[config.mk]
export PLATFORM = asap7
export DESIGN_NAME = rx_cmd_decoder
export DESIGN_NICKNAME = d
export VERILOG_FILES = /design/src/rtl/rx_cmd_decoder_pkg.sv /design/src/rtl/rx_cmd_decoder_gap_timer.sv /design/src/rtl/rx_cmd_decoder.sv
export SDC_FILE = /design/constraint.sdc
export NUM_CORES = 1
export LEC_CHECK = 0
export BUFFER_PORTS_ARGS = -buffer_cell BUFx2_ASAP7_75t_R
export CAP_MARGIN = 0
export CORE_MARGIN = 1
export CORE_UTILIZATION = 55
export CORNER = BC
export DETAILED_ROUTE_END_ITERATION = 10
export GPL_TIMING_DRIVEN = 0
export PLACE_DENSITY = 0.76
export SETUP_SLACK_MARGIN = 40.0
export SLEW_MARGIN = 10
export SYNTH_ARGS = -nofsm -noshare
export SYNTH_HDL_FRONTEND = slang
export SYNTH_SLANG_ARGS = --single-unit
[constraint.sdc]
# times in ps, capacitances in fF
create_clock -name RXDec_CLK -period 580 [get_ports RXDec_CLK]
set_input_delay 116 -clock RXDec_CLK [delete_from_list [all_inputs] [get_ports RXDec_CLK]]
set_output_delay 116 -clock RXDec_CLK [all_outputs]
set_load 5 [all_outputs]
[src/rtl/rx_cmd_decoder_pkg.sv]
// Shared definitions for the RX command decoder: command codes (common with the TX controller),
// start-of-frame codes, ALU operand register addresses and the decoder FSM/frame types.
// No timing or backpressure of its own.
package rx_cmd_decoder_pkg;

    localparam logic [2:0] CMD_NONE    = 3'b000;
    localparam logic [2:0] CMD_WRITE   = 3'b001;
    localparam logic [2:0] CMD_READ    = 3'b010;
    localparam logic [2:0] CMD_OPERAND = 3'b011;
    localparam logic [2:0] CMD_ALU     = 3'b100;

    localparam logic [7:0] SOF_WRITE   = 8'hAA;
    localparam logic [7:0] SOF_READ    = 8'hBB;
    localparam logic [7:0] SOF_ALU_OPS = 8'hCC;
    localparam logic [7:0] SOF_ALU     = 8'hDD;

    localparam logic [7:0] OPA_ADDR    = 8'h00;
    localparam logic [7:0] OPB_ADDR    = 8'h01;

    typedef enum logic [2:0] {
        WAIT_SOF,
        GET_ADDR,
        GET_DATA,
        GET_OPA,
        GET_OPB,
        GET_FUN,
        ISSUE,
        SEQ
    } dec_state_t;

    typedef enum logic [1:0] {
        FR_WRITE,
        FR_READ,
        FR_ALU_OPS,
        FR_ALU
    } frame_t;

    function automatic logic is_get_state(input dec_state_t s);
        return (s == GET_ADDR) || (s == GET_DATA) || (s == GET_OPA) ||
               (s == GET_OPB)  || (s == GET_FUN);
    endfunction

endpackage

[src/rtl/rx_cmd_decoder_gap_timer.sv]
// Inter-byte gap timer: counts enabled idle cycles, strobes expire on the GAP_CYCLES-th one.
// Latency: expire is combinational from the registered count; clear always wins over expire.
// No backpressure; clear/enable are sampled every cycle.
module rx_gap_timer #(
    parameter int GAP_CYCLES = 2048,
    parameter int GAP_W      = 12
) (
    input  logic clk,
    input  logic rst_n,
    input  logic clr,
    input  logic en,
    output logic expire
);

    logic [GAP_W-1:0] cnt_q;

    assign expire = en && !clr && (cnt_q == GAP_W'(GAP_CYCLES - 1));

    always_ff @(posedge clk or negedge rst_n) begin
        if (!rst_n) begin
            cnt_q <= '0;
        end else if (clr || !en || expire) begin
            cnt_q <= '0;
        end else begin
            cnt_q <= cnt_q + 1'b1;
        end
    end

endmodule

[src/rtl/rx_cmd_decoder.sv]
// Collects UART RX bytes into command frames and issues 1-3 step command sequences to the TX controller.
// Latency: first step two cycles after the last byte when Ctrl_Ready is already high; all outputs registered.
// Backpressure: Ctrl_Ready gates only the first step; bytes arriving while a frame is pending are dropped.
import rx_cmd_decoder_pkg::*;

module rx_cmd_decoder #(
    parameter int DATA_W     = 8,
    parameter int GAP_CYCLES = 2048,
    parameter int GAP_W      = 12
) (
    input  logic              RXDec_CLK,
    input  logic              RXDec_RST,
    input  logic [DATA_W-1:0] RXDec_RxData,
    input  logic              RXDec_RxValid,
    input  logic              RXDec_RxErr,
    input  logic              RXDec_Ctrl_Ready,
    output logic [2:0]        RXDec_command,
    output logic [DATA_W-1:0] RXDec_Addr,
    output logic [DATA_W-1:0] RXDec_Pdata,
    output logic              RXDec_Frame_Drop
);

    dec_state_t        state_q, state_d;
    frame_t            frame_q, frame_d;
    logic [DATA_W-1:0] addr_q, addr_d;
    logic [DATA_W-1:0] data_q, data_d;
    logic [DATA_W-1:0] opb_q, opb_d;
    logic [3:0]        fun_q, fun_d;
    logic [1:0]        step_q, step_d;
    logic [2:0]        cmd_q, cmd_d;
    logic [DATA_W-1:0] oaddr_q, oaddr_d;
    logic [DATA_W-1:0] pdata_q, pdata_d;
    logic              drop_q, drop_d;
    logic              gap_expire;

    rx_gap_timer #(
        .GAP_CYCLES (GAP_CYCLES),
        .GAP_W      (GAP_W)
    ) u_gap_timer (
        .clk    (RXDec_CLK),
        .rst_n  (RXDec_RST),
        .clr    (RXDec_RxValid),
        .en     (is_get_state(state_q)),
        .expire (gap_expire)
    );

    always_ff @(posedge RXDec_CLK or negedge RXDec_RST) begin
        if (!RXDec_RST) begin
            state_q <= WAIT_SOF;
            frame_q <= FR_WRITE;
            addr_q  <= '0;
            data_q  <= '0;
            opb_q   <= '0;
            fun_q   <= '0;
            step_q  <= '0;
            cmd_q   <= CMD_NONE;
            oaddr_q <= '0;
            pdata_q <= '0;
            drop_q  <= 1'b0;
        end else begin
            state_q <= state_d;
            frame_q <= frame_d;
            addr_q  <= addr_d;
            data_q  <= data_d;
            opb_q   <= opb_d;
            fun_q   <= fun_d;
            step_q  <= step_d;
            cmd_q   <= cmd_d;
            oaddr_q <= oaddr_d;
            pdata_q <= pdata_d;
            drop_q  <= drop_d;
        end
    end

    always_comb begin
        state_d = state_q;
        frame_d = frame_q;
        addr_d  = addr_q;
        data_d  = data_q;
        opb_d   = opb_q;
        fun_d   = fun_q;
        step_d  = step_q;
        cmd_d   = CMD_NONE;
        oaddr_d = '0;
        pdata_d = '0;
        drop_d  = 1'b0;

        unique case (state_q)
            WAIT_SOF: begin
                step_d = '0;
                // Unknown bytes and errored bytes between frames are silently skipped.
                if (RXDec_RxValid && !RXDec_RxErr) begin
                    if (RXDec_RxData == DATA_W'(SOF_WRITE)) begin
                        frame_d = FR_WRITE;
                        state_d = GET_ADDR;
                    end else if (RXDec_RxData == DATA_W'(SOF_READ)) begin
                        frame_d = FR_READ;
                        state_d = GET_ADDR;
                    end else if (RXDec_RxData == DATA_W'(SOF_ALU_OPS)) begin
                        frame_d = FR_ALU_OPS;
                        state_d = GET_OPA;
                    end else if (RXDec_RxData == DATA_W'(SOF_ALU)) begin
                        frame_d = FR_ALU;
                        state_d = GET_FUN;
                    end
                end
            end
            GET_ADDR, GET_DATA, GET_OPA, GET_OPB, GET_FUN: begin
                if (RXDec_RxErr) begin
                    state_d = WAIT_SOF;
                    drop_d  = 1'b1;
                end else if (RXDec_RxValid) begin
                    case (state_q)
                        GET_ADDR: begin
                            addr_d  = RXDec_RxData;
                            state_d = (frame_q == FR_WRITE) ? GET_DATA : ISSUE;
                        end
                        GET_DATA: begin
                            data_d  = RXDec_RxData;
                            state_d = ISSUE;
                        end
                        GET_OPA: begin
                            data_d  = RXDec_RxData;
                            state_d = GET_OPB;
                        end
                        GET_OPB: begin
                            opb_d   = RXDec_RxData;
                            state_d = GET_FUN;
                        end
                        default: begin
                            fun_d   = RXDec_RxData[3:0];
                            state_d = ISSUE;
                        end
                    endcase
                end else if (gap_expire) begin
                    state_d = WAIT_SOF;
                    drop_d  = 1'b1;
                end
            end
            ISSUE: begin
                drop_d = RXDec_RxValid;
                if (RXDec_Ctrl_Ready) begin
                    state_d = SEQ;
                    step_d  = '0;
                end
            end
            SEQ: begin
                drop_d  = RXDec_RxValid;
                step_d  = step_q + 2'd1;
                state_d = WAIT_SOF;
                unique case (frame_q)
                    FR_WRITE: begin
                        cmd_d   = CMD_WRITE;
                        oaddr_d = addr_q;
                        pdata_d = data_q;
                    end
                    FR_READ: begin
                        cmd_d   = CMD_READ;
                        oaddr_d = addr_q;
                    end
                    FR_ALU_OPS: begin
                        case (step_q)
                            2'd0: begin
                                cmd_d   = CMD_OPERAND;
                                oaddr_d = DATA_W'(OPA_ADDR);
                                pdata_d = data_q;
                                state_d = SEQ;
                            end
                            2'd1: begin
                                cmd_d   = CMD_WRITE;
                                oaddr_d = DATA_W'(OPB_ADDR);
                                pdata_d = opb_q;
                                state_d = SEQ;
                            end
                            default: begin
                                cmd_d   = CMD_ALU;
                                pdata_d = DATA_W'(fun_q);
                            end
                        endcase
                    end
                    FR_ALU: begin
                        cmd_d   = CMD_ALU;
                        pdata_d = DATA_W'(fun_q);
                    end
                endcase
            end
            default: state_d = WAIT_SOF;
        endcase
    end

    assign RXDec_command    = cmd_q;
    assign RXDec_Addr       = oaddr_q;
    assign RXDec_Pdata      = pdata_q;
    assign RXDec_Frame_Drop = drop_q;

endmodule

==> results of run 1 <==
-- synthesized netlist by cell type (2+ instances only) --
cell,instances
DFFASRHQNx1,67
NAND2x1,41
INVx1,35
OA21x2,34
BUFx2,16
AND3x1,14
NOR2x1,13
OR3x1,13
AO21x1,8
OR2x2,8
OAI21x1,6
AND4x1,4
AOI21x1,4
OA211x2,4
OA222x2,4
OAI22x1,4
AND2x2,3
XOR2x2,3
AOI22x1,2
OR3x4,2
OR4x1,2
OR5x1,2
-- power by group --
part | internal [uW] | total (uW) | leakage, uW | switching (uW)
Combinational | 105 | 196 | 0.0172 | 91.4
Sequential | 209 | 250 | 0.00752 | 40.6
Clock | 47.4 | 105 | 0.000968 | 57.7
Total | 361 | 551 | 0.0257 | 190
-- state kept, by name, summed over array words and instances (netlist names), 3 cells and up --
| name | count |
|---|---|
| u_gap_timer.cnt_q | 12 |
| data_q | 8 |
| opb_q | 8 |
| RXDec_Addr | 8 |
| RXDec_command | 3 |
| RXDec_Pdata | 8 |
| addr_q | 8 |
| state_q | 3 |
| fun_q | 4 |
-- metal layers --
metal  global-route usage  part of all wire  wire (um)
M2                 0.1798              0.36        277
M3                 0.1626              0.50        381
M4                0.02240             0.098         75
M5                0.03439             0.037         28
M6                      0                 0          0
M7                      0                 0          0
-- logic make-up (layout without fill, tap and decap cells) --
logic type                count (synthesis)  after routing  synth area share
and+or+nand+nor                         108            108            0.2159
AOI/OAI and AO/OA                        67             67            0.1626
xor gates and xnor gates                  4              4           0.01381
DFF                                      67             67            0.5468
buffers and inverters                    52             97           0.05995
other                                     1             67         0.0009416
-- per-stage QoR --
stage | utilization | std cells | cell area [um2] | setup WS (ps) | power, uW
2_1_floorplan | - | 365 | 49.34 | 307.0 | 422.7
4_1_cts | 0.6742 | 476 | 54.82 | 327.1 | 550.7
3_5_place_dp | 0.6573 | 461 | 53.45 | 287.2 | 448.5
6_report | 0.6742 | 476 | 54.82 | 326.7 | 550.7
3_3_place_gp | 0.6573 | 461 | 53.45 | 288.8 | 445.9
5_1_grt | 0.6742 | 476 | 54.82 | 319.6 | 568.1
-- worst max path at each step --
stage / startpoint / to / slack, ps / cells past startpoint
after detailed placement: RXDec_RxErr / opb_q[6]$_DFFE_PN0P_ / 287 / 8
after CTS: u_gap_timer.cnt_q[0]$_DFF_PN0_ / state_q[1]$_DFFE_PN0P_ / 327 / 6
final: u_gap_timer.cnt_q[0]$_DFF_PN0_ / state_q[1]$_DFFE_PN0P_ / 327 / 6
after global placement: RXDec_RxValid / addr_q[7]$_DFFE_PN0P_ / 289 / 8
after global routing: u_gap_timer.cnt_q[0]$_DFF_PN0_ / state_q[1]$_DFFE_PN0P_ / 320 / 6
after floorplan: RXDec_RxData[0] / state_q[1]$_DFFE_PN0P_ / 307 / 7
-- area by class of cell --
type / instances / area, um2
fill: 469 / 26.49
sequential: 67 / 25.40
multi-input combinational: 179 / 18.23
tie: 67 / 2.931
timing repair buffer: 30 / 2.187
tap: 66 / 1.925
inverter: 35 / 1.531
clock buffer: 14 / 1.283
buffer: 17 / 1.254
clock inverter: 1 / 0.08748
-- worst max-delay path, stage by stage (launching register included) --
cell and delay [ps]:
DFFASRHQNx1 57, OR5x2 49, OR4x2 40, AND2x4 21
AO222x2 38, OR3x1 25, OAI21x1 7
==> flow_summary.yaml, run 1 <==
worst_setup_path:
  critical_path_required_ps: 611
  startpoint_type: "register"
  rr_worst_depth: 6
  critical_path_class: "reg2reg"
  reg2reg_from: "u_gap_timer.cnt_q[0]$_DFF_PN0_"
  end_kind: "register"
  reg2reg_slack_ps: 327
  r2r-end: "state_q[1]$_DFFE_PN0P_"
  worstPathMaxFanout: 8
  arrival_ps: 285
status:
  outcome: "completed"
cts:
  cts_hold_buf: 0
  cts_resized: 0
  cts_buffers: 9
  cts_tree: "built"
  clk_latency_ps: 45
  clock_path_buffers: 2
  h-tree-depth: 3
  postCtsSetupBuffers: 0
  cts-root-buf: "BUFx2"
  clock-sinks: 67
  cts.clk_slew.worst_paths_ps: 24
synthesis:
  ys.warnings.count: 1
  synth_cell_types: 32
  synth_async_sr_flop_share: 1.000
  synthCells: 299
  yosys.area.top_type: "DFFASRHQNx1"
  synth_area_um2: 46.45
  syn_avg_cell_area_um2: 0.1554
  ys.flop_type: "DFFASRHQNx1"
  synth_top_cell_area_share: 0.5468
  synth-seq-area-share: 0.5468
  synth_area_leaders: "DFFASRHQNx1 55%, NAND2x1 7.7%, OA21x2 7.5%, INVx1 3.3%, AND3x1 2.6%"
  ys_ff_latch: 67
pwr:
  powerDensity_nw_per_um2: 10050
  p_leak_uw: 0.02569
  irDropWorstVdd_mv: 2.173
timing:
  tightest_slew_ps: 222.0
  finalClockSkew_ps: 3.296
  fin_tns_setup_ps: 0
  fmax_mhz: 3949
  slew_violations: 0
  rsz0062_at_grt: "false"
  fin_crit_sh: 0.4366
  holdWs_ps: 36.01
  period_needed_ps: 253.3
  slew-limit-headroom: 0.3063
  setup_violations: 0
  hold_viol_final: 0
final_layout:
  finalNetCount: 419
  mostFrequentLayoutCells: "67 x DFFASRHQNx1, 67 x TIEHIx1, 58 x BUFx2, 41 x NAND2x1, 35 x INVx1"
  area_growth_pct: 18.02
  drive_gt1_frac: 0.3098
  diodes: 0
die:
  start_util: 0.5713
  die_x_um: 11.19
  dieHeight_um: 11.19
  dieArea_um2: 125.2
  fp.coreArea_um2: 81.31
  rows: 33
  ios: 33
routing:
  viasPerCell: 6.229
  dr_total_vias: 2965
  ant_nets: 0
  dr.pass1.iters: 3
  finalWirelength_um: 762
  drt_iter0_markers: 65
  drc: 0
  wl_per_cell_um: 1.601
grt:
  grt-ovfl-total: 0
  grt_pass1_vias: 2879
  grt_max_degree: 68
  grt_first_pass_wirelength_um: 1299
  grt_use_total: 0.08115
placement:
  dp_hpwl_um: 561.5
  routabilityCongestion: 0.5173
  io_buffers: 30
job:
  drv_cap: 0
worst_hold_path:
  min_path_type: "reg2reg"
  whs_path_depth: 1
  min_to: "RXDec_Pdata[6]$_DFF_PN0_"
  min-delay-start: "data_q[6]$_DFFE_PN0P_"
Power figures use the tool's default switching activity.
==> run 2: changes to the inputs <==
Settings changed: CORE_UTILIZATION 55 to 54, PLACE_DENSITY 0.76 to 0.78.
Clock period 580 ps to 210 ps, I/O delays scaled along.
==> run 2 against run 1 <==
The run now ends with negative setup slack unresolved. Core utilization up 8.0 points. Sequential power rose to 2.9 times the previous value. First-iteration DRC count up 38%. Power rose to 3.3 times the previous value. Sequential cell count unchanged. Worst setup slack worse by 330 ps.
==> flow_summary.yaml, run 2 (synthesized netlist as in run 1, its figures left out) <==
final_layout:
  finalNetCount: 465
  area_growth_pct: 37.63
  diodes: 0
  drive_gt1_frac: 0.4549
  regMostFlops: "u_gap_timer.cnt_q"
  final-instance-count-excl-fill: 523
  largest_reg_flops: 12
  mostFrequentLayoutCells: "67 x DFFASRHQNx1, 67 x TIEHIx1, 43 x BUFx2, 34 x OA21x2, 32 x BUFx6f"
routing:
  viasPerCell: 6.272
  dr_total_vias: 3280
  wl_per_cell_um: 1.663
  drt_iter0_markers: 90
  ant_nets: 0
  dr.pass1.iters: 4
  drc: 0
  finalWirelength_um: 870
placement:
  dp_hpwl_um: 547.4
  io_buffers: 30
  routabilityCongestion: 0.5181
  dp_cells: 463
  pre_cts_slack_ps: -34.40
die:
  die_x_um: 11.27
  dieArea_um2: 127.1
  rows: 34
  fp.coreArea_um2: 84.77
  ios: 33
  start_util: 0.5480
  dieHeight_um: 11.27
timing:
  fin_crit_sh: 1.034
  hold_viol_final: 0
  period_needed_ps: 217.1
  worst_slack_ps: -7.139
  setup_violations: 3
  tightest_slew_ps: 233.7
  rsz0062_at_grt: "true"
  fmax_mhz: 4605
  finalClockSkew_ps: 3.918
  slew_violations: 0
  slew-limit-headroom: 0.2698
worst_setup_path:
  critical_path_class: "reg2reg"
  worstPathMaxFanout: 3
  worstSetupStartpoint: "u_gap_timer.cnt_q[4]$_DFF_PN0_"
  reg2reg_from: "u_gap_timer.cnt_q[4]$_DFF_PN0_"
  critical_path_required_ps: 241
  arrival_ps: 248
  end_kind: "register"
  startpoint_type: "register"
job:
  drv_cap: 0
pwr:
  powerDensity_nw_per_um2: 28230
  p_leak_uw: 0.04084
  irDropWorstVdd_mv: 6.828
status:
  violations: "negative setup slack"
  outcome: "finished, violations left"
worst_hold_path:
  min-delay-start: "RXDec_RxData[7]"
  min_path_type: "in2reg"
grt:
  grt_max_degree: 68
  grt-ovfl-total: 0
  grt_pass1_vias: 3025
  grt_use_total: 0.08745
  grt_first_pass_wirelength_um: 1402
cts:
  clk_latency_ps: 45
  clock_path_buffers: 2
  cts_hold_buf: 0
  cts_buffers: 9
  cts-root-buf: "BUFx2"
  cts_tree: "built"
  clock-sinks: 67
  h-tree-depth: 3
  cts.clk_slew.worst_paths_ps: 24
-- run 2: cell types whose count changed in the layout (fill, tap and decap cells not counted), sizes merged --
cell / delta
BUF: +45
-- run 2: per-layer routing --
layer,part of all wire,wire (um),global-route usage
M7,0,0,0
M5,0.028,24,0.02949
M2,0.35,304,0.2037
M6,0,0,0
M4,0.11,99,0.02615
M3,0.51,442,0.1718
-- run 2: layout make-up --
type	count	area, um2
clock inverter	1	0.08748
multi-input combinational	179	20.19
clock buffer	13	1.312
fill	385	20.83
inverter	35	1.633
tap	68	1.983
buffer	17	2.552
timing repair buffer	76	7.844
sequential	67	25.40
tie	67	2.931
-- run 2: worst paths after layout --
path | to | slack [ps] | depth (start not counted)
worst max register to register | state_q[1]$_DFFE_PN0P_ | -7 | 6
worst min-delay path | data_q[7]$_DFFE_PN0P_ | 14 | 2
max in group asynchronous | RXDec_Pdata[0]$_DFF_PN0_ | 125 | 1
worst min register to register | RXDec_Addr[0]$_DFF_PN0_ | 38 | 1
min in group asynchronous | u_gap_timer.cnt_q[5]$_DFF_PN0_ | 30 | 1
worst max-delay path | state_q[1]$_DFFE_PN0P_ | -7 | 6
-- run 2: report_power, final --
part	leakage, uW	internal [uW]	switching, uW
registers	0.00752	577	146
clock network	0.00103	140	162
logic	0.0323	463	316
-- run 2: metrics by stage --
step	cell area, um2	TNS [ps]	util	hold slack, ps	power (uW)
after CTS	60.64	-6.769	0.7153	13.07	1699
after detailed placement	54.34	-80.07	0.6410	40.15	1261
final	63.93	-8.685	0.7542	13.78	1805
after global placement	54.34	-76.92	0.6410	39.56	1252
after floorplan	50.17	-45.88	-	25.10	1189
after global routing	63.93	-24.50	0.7542	10.49	1853
-- run 2: what timing repair did --
item / 4_1_cts / 5_1_grt
setup buffers: 39 / 7
resized for setup: 17 / 50
pin swaps: 11 / 16
setup endpoints to repair: 31 / 59
-- run 2: worst max-delay path, cell delays in order, from the launching register on --
cell,delay [ps]
DFFASRHQNx1,47
OR5x2,42
OR4x2,32
AND2x4,15
AO222x2,34
OR3x1,25
OAI21x1,7
